## src/rtl/mem_arb_pkg.sv

```systemverilog
// Shared constants and types for the memory-port arbiter and its scan address generator.
package mem_arb_pkg;

  localparam logic [18:0] IMG_BASE  = 19'h10000;
  localparam int          IMG_W     = 256;
  localparam int          Q_DIM     = 128;
  localparam int          FRAME_PIX = Q_DIM * Q_DIM;

  typedef enum logic {
    IDLE = 1'b0,
    SCAN = 1'b1
  } scan_state_t;

  function automatic logic is_one_hot4(input logic [3:0] v);
    return (v == 4'b0001) || (v == 4'b0010) || (v == 4'b0100) || (v == 4'b1000);
  endfunction

endpackage

```

## src/rtl/scan_addr_gen.sv

```systemverilog
// Quadrant scan address generator: x/y counters plus the latched quadrant offset.
module scan_addr_gen
  import mem_arb_pkg::*;
(
  input  logic        clk,
  input  logic        reset,
  input  logic        start,
  input  logic        xoff_sel,
  input  logic        yoff_sel,
  input  logic        advance,
  output logic [18:0] addr,
  output logic        all_issued
);

  logic [6:0] x;
  logic [6:0] y;
  logic       xoff_hi;
  logic       yoff_hi;
  logic [18:0] col;
  logic [18:0] row;

  always_ff @(posedge clk or posedge reset) begin
    if (reset) begin
      x          <= 7'd0;
      y          <= 7'd0;
      xoff_hi    <= 1'b0;
      yoff_hi    <= 1'b0;
      all_issued <= 1'b0;
    end else if (start) begin
      x          <= 7'd0;
      y          <= 7'd0;
      xoff_hi    <= xoff_sel;
      yoff_hi    <= yoff_sel;
      all_issued <= 1'b0;
    end else if (advance && !all_issued) begin
      x <= x + 7'd1;
      if (x == 7'd127) begin
        y <= y + 7'd1;
        if (y == 7'd127) begin
          all_issued <= 1'b1;
        end
      end
    end
  end

  // Offsets of 128 are just the top counter bit; the sum wraps at 2^19.
  always_comb begin
    col  = {11'd0, xoff_hi, x};
    row  = {11'd0, yoff_hi, y};
    addr = IMG_BASE + (row * 19'(IMG_W)) + col;
  end

endmodule

```

## src/rtl/mem_port_arbiter.sv

```systemverilog
// Single-port RAM arbiter between the CPU MEM stage and a quadrant display scanner.
module mem_port_arbiter
  import mem_arb_pkg::*;
(
  input  logic        clk,
  input  logic        reset,
  input  logic        cpu_req,
  input  logic        cpu_we,
  input  logic [18:0] cpu_addr,
  input  logic [18:0] cpu_wdata,
  output logic [18:0] cpu_rdata,
  output logic        cpu_stall,
  input  logic        disp_start,
  input  logic [3:0]  cuadrante,
  input  logic        pix_ready,
  output logic [7:0]  pixel,
  output logic        pix_valid,
  output logic        scan_busy,
  output logic        frame_done,
  output logic [18:0] ram_addr,
  output logic        ram_we,
  output logic [18:0] ram_wdata,
  input  logic [18:0] ram_rdata
);

  scan_state_t state;
  logic        rr_cpu_last;
  logic        rd_pending;
  logic        skid_valid;
  logic [7:0]  skid_data;
  logic [13:0] pix_cnt;
  logic        cpu_rd_pending;
  logic [18:0] cpu_rdata_hold;
  logic [18:0] scan_addr;
  logic        all_issued;
  logic        start_ok;
  logic        pix_free;
  logic        disp_req;
  logic        cpu_grant;
  logic        disp_grant;
  logic        handshake;
  logic        last_pixel;

  assign start_ok   = (state == IDLE) && disp_start && is_one_hot4(cuadrante);
  assign pix_free   = !pix_valid || pix_ready;
  assign handshake  = pix_valid && pix_ready;
  assign last_pixel = handshake && (pix_cnt == 14'(FRAME_PIX - 1));
  // The skid slot catches a read already in flight when backpressure appears.
  assign disp_req   = (state == SCAN) && !all_issued && pix_free && !skid_valid;
  assign cpu_grant  = cpu_req && (!disp_req || !rr_cpu_last);
  assign disp_grant = disp_req && !cpu_grant;
  assign cpu_stall  = cpu_req && !cpu_grant;
  assign cpu_rdata  = cpu_rd_pending ? ram_rdata : cpu_rdata_hold;

  scan_addr_gen u_addr_gen (
    .clk        (clk),
    .reset      (reset),
    .start      (start_ok),
    .xoff_sel   (cuadrante[1] | cuadrante[3]),
    .yoff_sel   (cuadrante[2] | cuadrante[3]),
    .advance    (disp_grant),
    .addr       (scan_addr),
    .all_issued (all_issued)
  );

  always_comb begin
    ram_addr  = 19'd0;
    ram_we    = 1'b0;
    ram_wdata = 19'd0;
    if (!reset && cpu_grant) begin
      ram_addr  = cpu_addr;
      ram_we    = cpu_we;
      ram_wdata = cpu_wdata;
    end else if (!reset && disp_grant) begin
      ram_addr = scan_addr;
    end else begin
      ram_addr = 19'd0;
    end
  end

  always_ff @(posedge clk or posedge reset) begin
    if (reset) begin
      state      <= IDLE;
      scan_busy  <= 1'b0;
      frame_done <= 1'b0;
      pix_cnt    <= 14'd0;
    end else begin
      frame_done <= 1'b0;
      case (state)
        IDLE: begin
          if (start_ok) begin
            state     <= SCAN;
            scan_busy <= 1'b1;
            pix_cnt   <= 14'd0;
          end
        end
        SCAN: begin
          if (handshake) begin
            pix_cnt <= pix_cnt + 14'd1;
          end
          if (last_pixel) begin
            state      <= IDLE;
            scan_busy  <= 1'b0;
            frame_done <= 1'b1;
          end
        end
        default: begin
          state     <= IDLE;
          scan_busy <= 1'b0;
        end
      endcase
    end
  end

  always_ff @(posedge clk or posedge reset) begin
    if (reset) begin
      rr_cpu_last    <= 1'b0;
      cpu_rd_pending <= 1'b0;
      cpu_rdata_hold <= 19'd0;
    end else begin
      if (cpu_req && disp_req) begin
        rr_cpu_last <= cpu_grant;
      end
      cpu_rd_pending <= cpu_grant && !cpu_we;
      if (cpu_rd_pending) begin
        cpu_rdata_hold <= ram_rdata;
      end
    end
  end

  // Read data lands one cycle after the grant, into the output or the skid slot.
  always_ff @(posedge clk or posedge reset) begin
    if (reset) begin
      rd_pending <= 1'b0;
      pixel      <= 8'd0;
      pix_valid  <= 1'b0;
      skid_valid <= 1'b0;
      skid_data  <= 8'd0;
    end else begin
      rd_pending <= disp_grant;
      if (rd_pending) begin
        if (pix_free) begin
          pix_valid <= 1'b1;
          if (skid_valid) begin
            pixel     <= skid_data;
            skid_data <= ram_rdata[7:0];
          end else begin
            pixel <= ram_rdata[7:0];
          end
        end else begin
          skid_data  <= ram_rdata[7:0];
          skid_valid <= 1'b1;
        end
      end else if (pix_free) begin
        if (skid_valid) begin
          pixel      <= skid_data;
          pix_valid  <= 1'b1;
          skid_valid <= 1'b0;
        end else begin
          pix_valid <= 1'b0;
        end
      end
    end
  end

endmodule

```

## config.mk

```make
export PLATFORM = ihp-sg13g2
export DESIGN_NAME = mem_port_arbiter
export DESIGN_NICKNAME = d
export VERILOG_FILES = /design/src/rtl/mem_arb_pkg.sv /design/src/rtl/scan_addr_gen.sv /design/src/rtl/mem_port_arbiter.sv
export SDC_FILE = /design/constraint.sdc
export NUM_CORES = 1
export LEC_CHECK = 0
export BUFFER_PORTS_ARGS = -buffer_cell sg13g2_buf_2
export CORE_MARGIN = 20
export CORE_UTILIZATION = 36
export CTS_CLUSTER_SIZE = 4
export DETAILED_ROUTE_END_ITERATION = 12
export SYNTH_ARGS = -nofsm -noshare
export SYNTH_HDL_FRONTEND = slang
export SYNTH_HIERARCHICAL = 1
export SYNTH_SLANG_ARGS = --single-unit
```

## constraint.sdc

```tcl
create_clock -name clk -period 2.6 [get_ports clk]
set_input_delay 0.39 -clock clk [delete_from_list [all_inputs] [get_ports clk]]
set_output_delay 0.39 -clock clk [all_outputs]
set_load 0.1 [all_outputs]
```

==> results of run 1 <==
metrics by stage:
| stage | instances | hold WS [ns] | power, mW | utilization | cell area (um^2) |
|---|---|---|---|---|---|
| 3_5_place_dp | 547 | 0.283 | 4.31 | 0.436 | 8250 |
| 5_1_grt | 570 | 0.206 | 5.81 | 0.477 | 9040 |
| 3_3_place_gp | 547 | 0.283 | 4.28 | 0.436 | 8250 |
| 6_report | 570 | 0.221 | 5.59 | 0.477 | 9040 |
| 2_1_floorplan | 402 | 0.270 | 3.90 | - | 7010 |
| 4_1_cts | 570 | 0.220 | 5.63 | 0.477 | 9040 |
cells in the final DEF, fill, tap and decap left out, types with 7 or more instances in the layout:
| master | netlist | layout |
|---|---|---|
| dfrbpq_1 | 74 | 74 |
| mux2_1 | 35 | 35 |
| nand2_1 | 11 | 11 |
| nor2b_1 | 16 | 16 |
| buf_1 | 17 | 35 |
| nand3_1 | 28 | 28 |
| o21ai_1 | 29 | 29 |
| a21oi_1 | 20 | 20 |
| xor2_1 | 9 | 9 |
| buf_16 | 0 | 16 |
| nand4_1 | 8 | 8 |
| nand2b_1 | 7 | 7 |
| and2_1 | 22 | 22 |
| inv_1 | 28 | 34 |
| xnor2_1 | 11 | 11 |
| buf_2 | 7 | 137 |
| nor3_1 | 7 | 7 |
| nor2_1 | 37 | 37 |
final timing paths:
check | end | slack (ns) | depth (start not counted)
setup reg to reg | u_addr_gen/y[3] | 0.84 | 7
min in group asynchronous | u_addr_gen/y[4] | 0.41 | 2
setup / recovery | ram_addr[10] | 0.42 | 7
max in group asynchronous | cpu_rdata_hold[17] | 1.38 | 6
hold reg to reg | rr_cpu_last | 0.29 | 1
hold / removal | cpu_rd_pending | 0.22 | 2
final cells by class:
| type | count | area share |
|---|---|---|
| Clock inverter | 6 | 0.00361 |
| Multi-Input combinational cell | 270 | 0.327 |
| Clock buffer | 17 | 0.0829 |
| Sequential cell | 74 | 0.401 |
| Inverter | 28 | 0.0169 |
| Tie cell | 3 | 0.00241 |
| Timing Repair Buffer | 172 | 0.166 |
kinds of logic after synthesis:
kind of cell,Yosys count
flip-flops,74
buffers and inverters,55
multiplexers,35
XOR/XNOR,20
AO/OA/AOI/OAI,52
AND/OR/NAND/NOR,163
other,2
registers in the layout (all words and copies together) (netlist names), 7 cells and up:
| signal | cells |
|---|---|
| u_addr_gen/x | 7 |
| pixel | 8 |
| pix_cnt | 14 |
| cpu_rdata_hold | 19 |
| u_addr_gen/y | 7 |
| skid_data | 8 |
power groups by stage:
| stage | Combinational [mW] | Sequential, mW | Clock [mW] |
|---|---|---|---|
| 3_5_place_dp | 2.05 | 2.25 | 0 |
| 5_1_grt | 2.17 | 2.27 | 1.37 |
| 4_1_cts | 2.06 | 2.24 | 1.32 |
| 3_3_place_gp | 2.03 | 2.24 | 0 |
| 2_1_floorplan | 1.43 | 2.46 | 0 |
| 6_report | 2.05 | 2.24 | 1.31 |
routing by layer:
| layer | part of all wire | GRT usage | vias up |
|---|---|---|---|
| Metal2 | 0.53 | 0.143 | 1430 |
| Metal4 | 0.0030 | 0 | 0 |
| Metal5 | 0 | 0 | - |
| Metal1 | - | - | 1737 |
| Metal3 | 0.47 | 0.101 | 8 |
==> impl_metrics.ini, run 1 <==
[detailed_routing]
wirelength_metal2_um = 7600
wirelength_um = 14300
drtIter0Drc = 99
via_count = 3175
viasPerCell = 5.57
ant_nets = 0
route.detailed.drc = 0
drtPass1Iterations = 4
wl_metal3_um = 6690
route.metal4.wl_um = 43
wl_per_cell_um = 25.1

[timing]
fin_setup_tns_ns = 0
final.period_utilization = 0.839
drv_fanout = 1
relSlewSlack = 0.765
drv_slew = 0
final-hold-violation-count = 0
period_needed_ns = 2.18
worst_pin_slew_ns = 0.588
setup_viol = 0
fin_ws_ns = 0.419
rsz0062_at_grt = false
fin_skew_ns = 0.0137
timing.fmax_mhz = 458

[global_routing]
grt_overflow = 0
grt_max_degree = 17
grt_first_pass_wirelength_um = 21800
grt_antenna_before_repair = 0
grt_pass1_vias = 3353
gr-usage-all-layers = 0.0599

[layout]
area_delta_synth_final_pct = 29.1
seq_area_um2 = 3630
drive_gt1_frac = 0.288
multi_input_area_um2 = 2960
num_antenna_cells = 0
nFillCells = 1111
final_net_count = 633

[clock_tree]
cts-root-buf = buf_8
htreeDepth = 4
tritoncts = built
cts_made_buffers = 17
clock_path_buffers = 2
clk_pin_slew_ns = 0.03
hold_buffers = 0
insertion_delay_ns = 0.30
postCtsSetupRepairBufs = 0
cts.sinks = 74
cts_resized = 0

[floorplanning]
die_h_um = 179
die_area_um2 = 32200
tap_cells = 0
pin_count = 137
rows = 36
die_x_um = 179
core_area_um2 = 18900
initial_core_util = 0.369

[yosys]
synth_top_flop_cell = dfrbpq_1
synth_area_leaders = dfrbpq_1 (52%), mux2_1 (9.1%), nor2_1 (3.8%), o21ai_1 (3.8%), nand3_1 (3.6%)
synth_top_area_share = 0.518
syn_inst = 401
synth_comb_area_leader = simple AND/OR/NAND/NOR gates
synth_compound_area_frac = 0.0692
synth_seq_area_share = 0.518
synth_cell_types = 33
yosysMostFrequentCell = dfrbpq_1
ys_warn_count = 4
avgSynthCellArea_um2 = 17.5
synth_common_cells = dfrbpq_1 (74), nor2_1 (37), mux2_1 (35)
synth-seq-cells = 74
synth-xor-area-share = 0.0415
yosys.area_share.simple = 0.221
synth.area.mux_share = 0.0907
syn_area_um2 = 7000
yosysTopAreaCell = dfrbpq_1

[critical_path]
crit_buf_inv = 3
critPathTopFamily = buffers and inverters
start_kind = flop
criticalPathCategory = flop to output port
required_ns = 2.21
critPathMaxFanout = 8
worst-endpoint-arrival_ns = 1.79
path_cells = nand2b_1 -> nor4_2 -> buf_2 -> buf_1 -> nand3_1 -> o21ai_1 -> buf_2
r2r-start = state
critPathLaunch = state
max_stage_delay_ns = 0.30
crit_path_end_kind = output port
path_common_cell = buf_2
slowest_stage = nor4_2

[power]
ir_worst_vdd_mv = 3.70
leakage_nw = 681
clkPwrFrac = 0.234
combPwrFrac = 0.366
pwr-share-seq = 0.400
p_switching_mw = 2.04
p_per_area_nw_per_um2 = 619
p_sw_frac = 0.364
p_int_mw = 3.56

[place]
portBuffers = 136
gp_congestion = 0.568
dp_hpwl_um = 11700
pre_cts_ws_ns = 0.575

[hold_path]
hold_start = cpu_we
min_path_type = input port to flop

[run]
maxCapViolations = 0

[run_status]
violations = max-fanout violations
outcome = finished with violations
(Power assumes the default switching activity.)
==> run 2: changes to the inputs <==
clock period = 2 ns   (was 2.6 ns; I/O delays follow)
==> run 2 against run 1 <==
Worst setup slack got worse by 0.24 ns. Utilization increased by 0.95 points. Final area is 2.0% higher. Hold slack worse by 0.077 ns. Total power increased by 32%. Via count increased by 1.6%. Critical endpoint unchanged. Register-to-register slack worse by 0.32 ns. Global-route usage up 0.087 points. Clock skew is 0.0016 ns higher. Non-clock buffer count grew 7. Sequential power rose by 30%. Sequential share of layout area down 0.76 points. The flow still finishes with violations (max-fanout violations).
==> impl_metrics.ini, run 2 (synthesized netlist as in run 1, its figures left out) <==
[run_status]
outcome = finished with violations
violations = max-fanout violations

[timing]
relSlewSlack = 0.773
rsz0062_at_grt = false
final.period_utilization = 0.910
period_needed_ns = 1.82
drv_fanout = 1
fin_skew_ns = 0.0153
worst_pin_slew_ns = 0.569
fin_setup_tns_ns = 0
setup_viol = 0
fin_ws_ns = 0.181
final-hold-violation-count = 0
drv_slew = 0
timing.fmax_mhz = 550

[critical_path]
max_stage_delay_ns = 0.25
regToRegSetupSlack_ns = 0.52
criticalPathCategory = flop to output port
path_common_cell = buf_2
critPathMaxFanout = 8
worst-endpoint-arrival_ns = 1.52
start_kind = flop
slowest_stage = buf_2
crit_path_end_kind = output port
crit_buf_inv = 3
critPathTopFamily = buffers and inverters
required_ns = 1.70
path_cells = nor2b_2 -> nor4_2 -> buf_2 -> buf_1 -> nand3_1 -> o21ai_1 -> buf_2

[place]
dp.cells = 549
portBuffers = 136
dp_hpwl_um = 11700
gp_congestion = 0.570
pre_cts_ws_ns = 0.191

[layout]
reg_top3 = cpu_rdata_hold: 19 flops, pix_cnt: 14 flops
final_common_cell = buf_2
num_antenna_cells = 0
largest_register = cpu_rdata_hold
drive_gt1_frac = 0.288
final_cell_mix = buf_2 (136), dfrbpq_1 (73), buf_1 (48), nor2_1 (37), mux2_1 (35)
layoutNonFillerInstCount = 586
final_net_count = 640
area_delta_synth_final_pct = 31.7
largest_register_ffs = 19

[floorplanning]
die_x_um = 179
tap_cells = 0
die_h_um = 179
die_area_um2 = 32200
pin_count = 137
core_area_um2 = 18900
initial_core_util = 0.369
rows = 36

[detailed_routing]
wirelength_metal2_um = 7650
drtIter0Drc = 123
route.metal4.wl_um = 84
wl_metal3_um = 6810
wl_per_cell_um = 24.8
ant_nets = 0
route.detailed.drc = 0
drtPass1Iterations = 4
wirelength_um = 14500
via_count = 3225
viasPerCell = 5.50

[power]
leakage_nw = 673
p_per_area_nw_per_um2 = 803
ir_worst_vdd_mv = 8.00

[clock_tree]
cts.sinks = 74
clock_path_buffers = 2
clk_pin_slew_ns = 0.03
cts_made_buffers = 17
htreeDepth = 4
hold_buffers = 0
cts-root-buf = buf_8
tritoncts = built
insertion_delay_ns = 0.30

[global_routing]
grt_max_degree = 17
gr-usage-all-layers = 0.0607
grt_antenna_before_repair = 0
grt_overflow = 0
grt_pass1_vias = 3426
grt_first_pass_wirelength_um = 22100

[hold_path]
min_path_type = input port to flop

[run]
maxCapViolations = 0
==> run 2: worst paths after layout <==
kind                            cells past startpoint            endpoint        start
worst max-delay path                                7        ram_addr[10]    pix_valid
worst min-delay path                                2      cpu_rd_pending       cpu_we
worst max register to register                      7     u_addr_gen/y[3]    pix_valid
worst min register to register                      1         rr_cpu_last  rr_cpu_last
max in group asynchronous                           6  cpu_rdata_hold[18]        reset
min in group asynchronous                           2     u_addr_gen/x[5]        reset
==> run 2: per-stage QoR <==
stage	cell area [um^2]	total power, mW	hold slack (ns)	util
2_1_floorplan	7010	5.06	0.270	-
3_3_place_gp	8320	5.60	0.283	0.439
3_5_place_dp	8320	5.64	0.289	0.439
4_1_cts	9160	7.42	0.136	0.484
5_1_grt	9220	7.69	0.137	0.486
6_report	9220	7.40	0.144	0.486
==> run 2: worst register-to-register path, delay by kind of cell (launching register included) <==
| kind | cells | stage delay [ns] |
|---|---|---|
| simple gates | 4 | 0.64 |
| mux | 1 | 0.21 |
| flops | 1 | 0.20 |
| compound gates | 1 | 0.16 |
| buf+inv | 1 | 0.15 |
==> run 2: routing by layer <==
layer	GRT usage	share of wire	up-vias
Metal2	0.144	0.53	1443
Metal5	0	0	-
Metal3	0.103	0.47	21
Metal4	0	0.0058	0
Metal1	-	-	1761
==> run 2: power breakdown <==
| part | switching (mW) | internal (mW) |
|---|---|---|
| Combinational | 1.98 | 0.750 |
| Sequential | 0.196 | 2.72 |
| Clock | 0.502 | 1.25 |
| Total | 2.68 | 4.72 |
==> run 2: final cells by class <==
type	instances	area (um^2)
sequential	74	3630
inverter	28	152
clock inverter	6	32.7
multi-input combinational	270	2960
timing repair buffer	179	1600
tie	3	21.8
clock buffer	26	815
fill	1096	9730
==> run 2: what timing repair did <==
| item | CTS | global route |
|---|---|---|
| endpoints found under the setup margin | 0 | 27 |
| gates resized for setup | 0 | 1 |
| setup buffers | 0 | 5 |
==> run 3: changes to the inputs <==
ABC_CLOCK_PERIOD_IN_PS = 2000   (was default)
CELL_PAD_IN_SITES_DETAIL_PLACEMENT = 1   (was default)
CELL_PAD_IN_SITES_GLOBAL_PLACEMENT = 2   (was default)
CORE_UTILIZATION = 30   (was 36)
GPL_TIMING_DRIVEN = 0   (was default)
PLACE_DENSITY_LB_ADDON = 0.1   (was default)
==> run 3 against run 2 <==
The flow still finishes with violations (max-fanout violations). Combinational power up 5%. Fmax down 2.2%. Global-route usage up 0.30 points. Final cell count up 3.4%. Die area up 15%. Sequential share of layout area down 1.1 points. Critical path depth down 1. Wire length up 21%. Worst setup slack worse by 0.041 ns. Critical path type unchanged. Count of clock-buffer cells in the layout unchanged.
==> impl_metrics.ini, run 3 (synthesized netlist as in run 1, its figures left out) <==
[run]
maxCapViolations = 0

[layout]
area_delta_synth_final_pct = 35.7
drive_gt1_frac = 0.305
largest_register = cpu_rdata_hold
final_net_count = 660
stdcell_area_um2 = 9500
nFillCells = 1581
reg_top3 = cpu_rdata_hold: 19 flops, pix_cnt: 14 flops
final_common_cell = buf_2
largest_register_ffs = 19
num_antenna_cells = 0
final_cell_mix = buf_2 (135), dfrbpq_1 (71), buf_1 (54), nor2_1 (37), mux2_1 (35)

[timing]
drv_slew = 0
timing.fmax_mhz = 538
fin_setup_tns_ns = 0
fin_ws_ns = 0.140
drv_fanout = 1
fin_skew_ns = 0.00951
period_needed_ns = 1.86
worst_pin_slew_ns = 0.314
final.period_utilization = 0.930
final-hold-violation-count = 0
relSlewSlack = 0.875
rsz0062_at_grt = false
setup_viol = 0

[clock_tree]
tritoncts = built
htreeDepth = 4
hold_buffers = 0
clock_path_buffers = 2
clk_pin_slew_ns = 0.03
cts-root-buf = buf_8
cts_made_buffers = 17
cts.sinks = 74
insertion_delay_ns = 0.30

[power]
combPwrFrac = 0.378
leakage_nw = 817
ir_worst_vdd_mv = 7.27
pwr-share-seq = 0.386
p_sw_frac = 0.366
clkPwrFrac = 0.236
p_switching_mw = 2.76
p_int_mw = 4.79
p_per_area_nw_per_um2 = 795

[place]
pre_cts_ws_ns = -0.0715
gp_congestion = 0.538
dpl-instance-area_um2 = 8460
dp_hpwl_um = 14000
portBuffers = 136

[floorplanning]
pin_count = 137
rows = 39
initial_core_util = 0.312
die_area_um2 = 37100
die_x_um = 193
die_h_um = 193
tap_cells = 0
core_area_um2 = 22400

[detailed_routing]
viasPerCell = 5.58
ant_nets = 0
via_count = 3381
drtIter0Drc = 122
route.detailed.drc = 0
wirelength_um = 17600
wl_per_cell_um = 29.0
drtPass1Iterations = 4

[run_status]
outcome = finished with violations
violations = max-fanout violations

[critical_path]
criticalPathCategory = flop to output port
max_stage_delay_ns = 0.23
path_cells = buf_1 -> buf_2 -> buf_2 -> buf_1 -> mux2_1 -> buf_2
worst-endpoint-arrival_ns = 1.56
slowest_stage = mux2_1
required_ns = 1.70
critPathMaxFanout = 8
path_common_cell = buf_2
start_kind = flop
crit_path_end_kind = output port
regToRegSetupSlack_ns = 0.17

[global_routing]
gr-usage-all-layers = 0.0638
grt_first_pass_wirelength_um = 26400
grt_overflow = 0
grt_antenna_before_repair = 0
grt_pass1_vias = 3693
grt_max_degree = 17

[hold_path]
min_path_type = input port to flop
-- run 3: final timing paths --
kind,start,endpoint,cells past startpoint
setup / recovery,cpu_rd_pending,cpu_rdata[8],6
hold / removal,cpu_we,cpu_rd_pending,2
setup reg to reg,state,u_addr_gen/y[3],9
hold reg to reg,rr_cpu_last,rr_cpu_last,1
max in group asynchronous,reset,cpu_rdata_hold[16],6
min in group asynchronous,reset,u_addr_gen/x[4],2
-- run 3: power by group through the flow --
stage / registers [mW] / logic [mW] / clock network (mW)
2_1_floorplan: 3.20 / 1.86 / 0
3_3_place_gp: 2.92 / 2.73 / 0
3_5_place_dp: 2.93 / 2.80 / 0
4_1_cts: 2.92 / 2.83 / 1.81
5_1_grt: 2.95 / 3.02 / 1.88
6_report: 2.91 / 2.86 / 1.78
-- run 3: metrics by stage --
step           cells  hold WS (ns)  power (mW)  utilization
4_1_cts          602         0.123        7.57        0.418
5_1_grt          606         0.125        7.85        0.423
2_1_floorplan    402         0.270        5.06            -
6_report         606         0.131        7.55        0.423
3_3_place_gp     538         0.283        5.64        0.367
3_5_place_dp     568         0.294        5.73        0.377
-- run 3: final cells by class --
type / count / area (um^2) / share of cell area
flip-flops and latches: 74 / 3630 / 0.382
multi-input cells: 270 / 2960 / 0.312
repair buffers: 172 / 1630 / 0.172
clock buffers: 26 / 815 / 0.0858
plain buffers: 27 / 252 / 0.0266
inverters: 28 / 152 / 0.0160
clock inverters: 6 / 32.7 / 0.00344
tie cells: 3 / 21.8 / 0.00229
-- run 3: routing by layer --
layer / up-vias / routed length (um) / GRT usage
Metal1: 1803 / - / -
Metal2: 1553 / 10100 / 0.168
Metal3: 25 / 7270 / 0.0952
Metal4: 0 / 177 / 0
Metal5: - / 0 / 0
-- run 3: worst max-delay path, delay by kind of cell (launching register included) --
kind / cells / cell delay, ns
multiplexers: 1 / 0.23
buffers and inverters: 5 / 0.86
flip-flops: 1 / 0.17
-- run 3: timing repair --
item	in CTS	in global routing
endpoints found under the hold margin	0	0
setup buffers	2	4
cloned	0	0
pin swaps	0	3
endpoints found under the setup margin	16	17
resized for setup	14	15
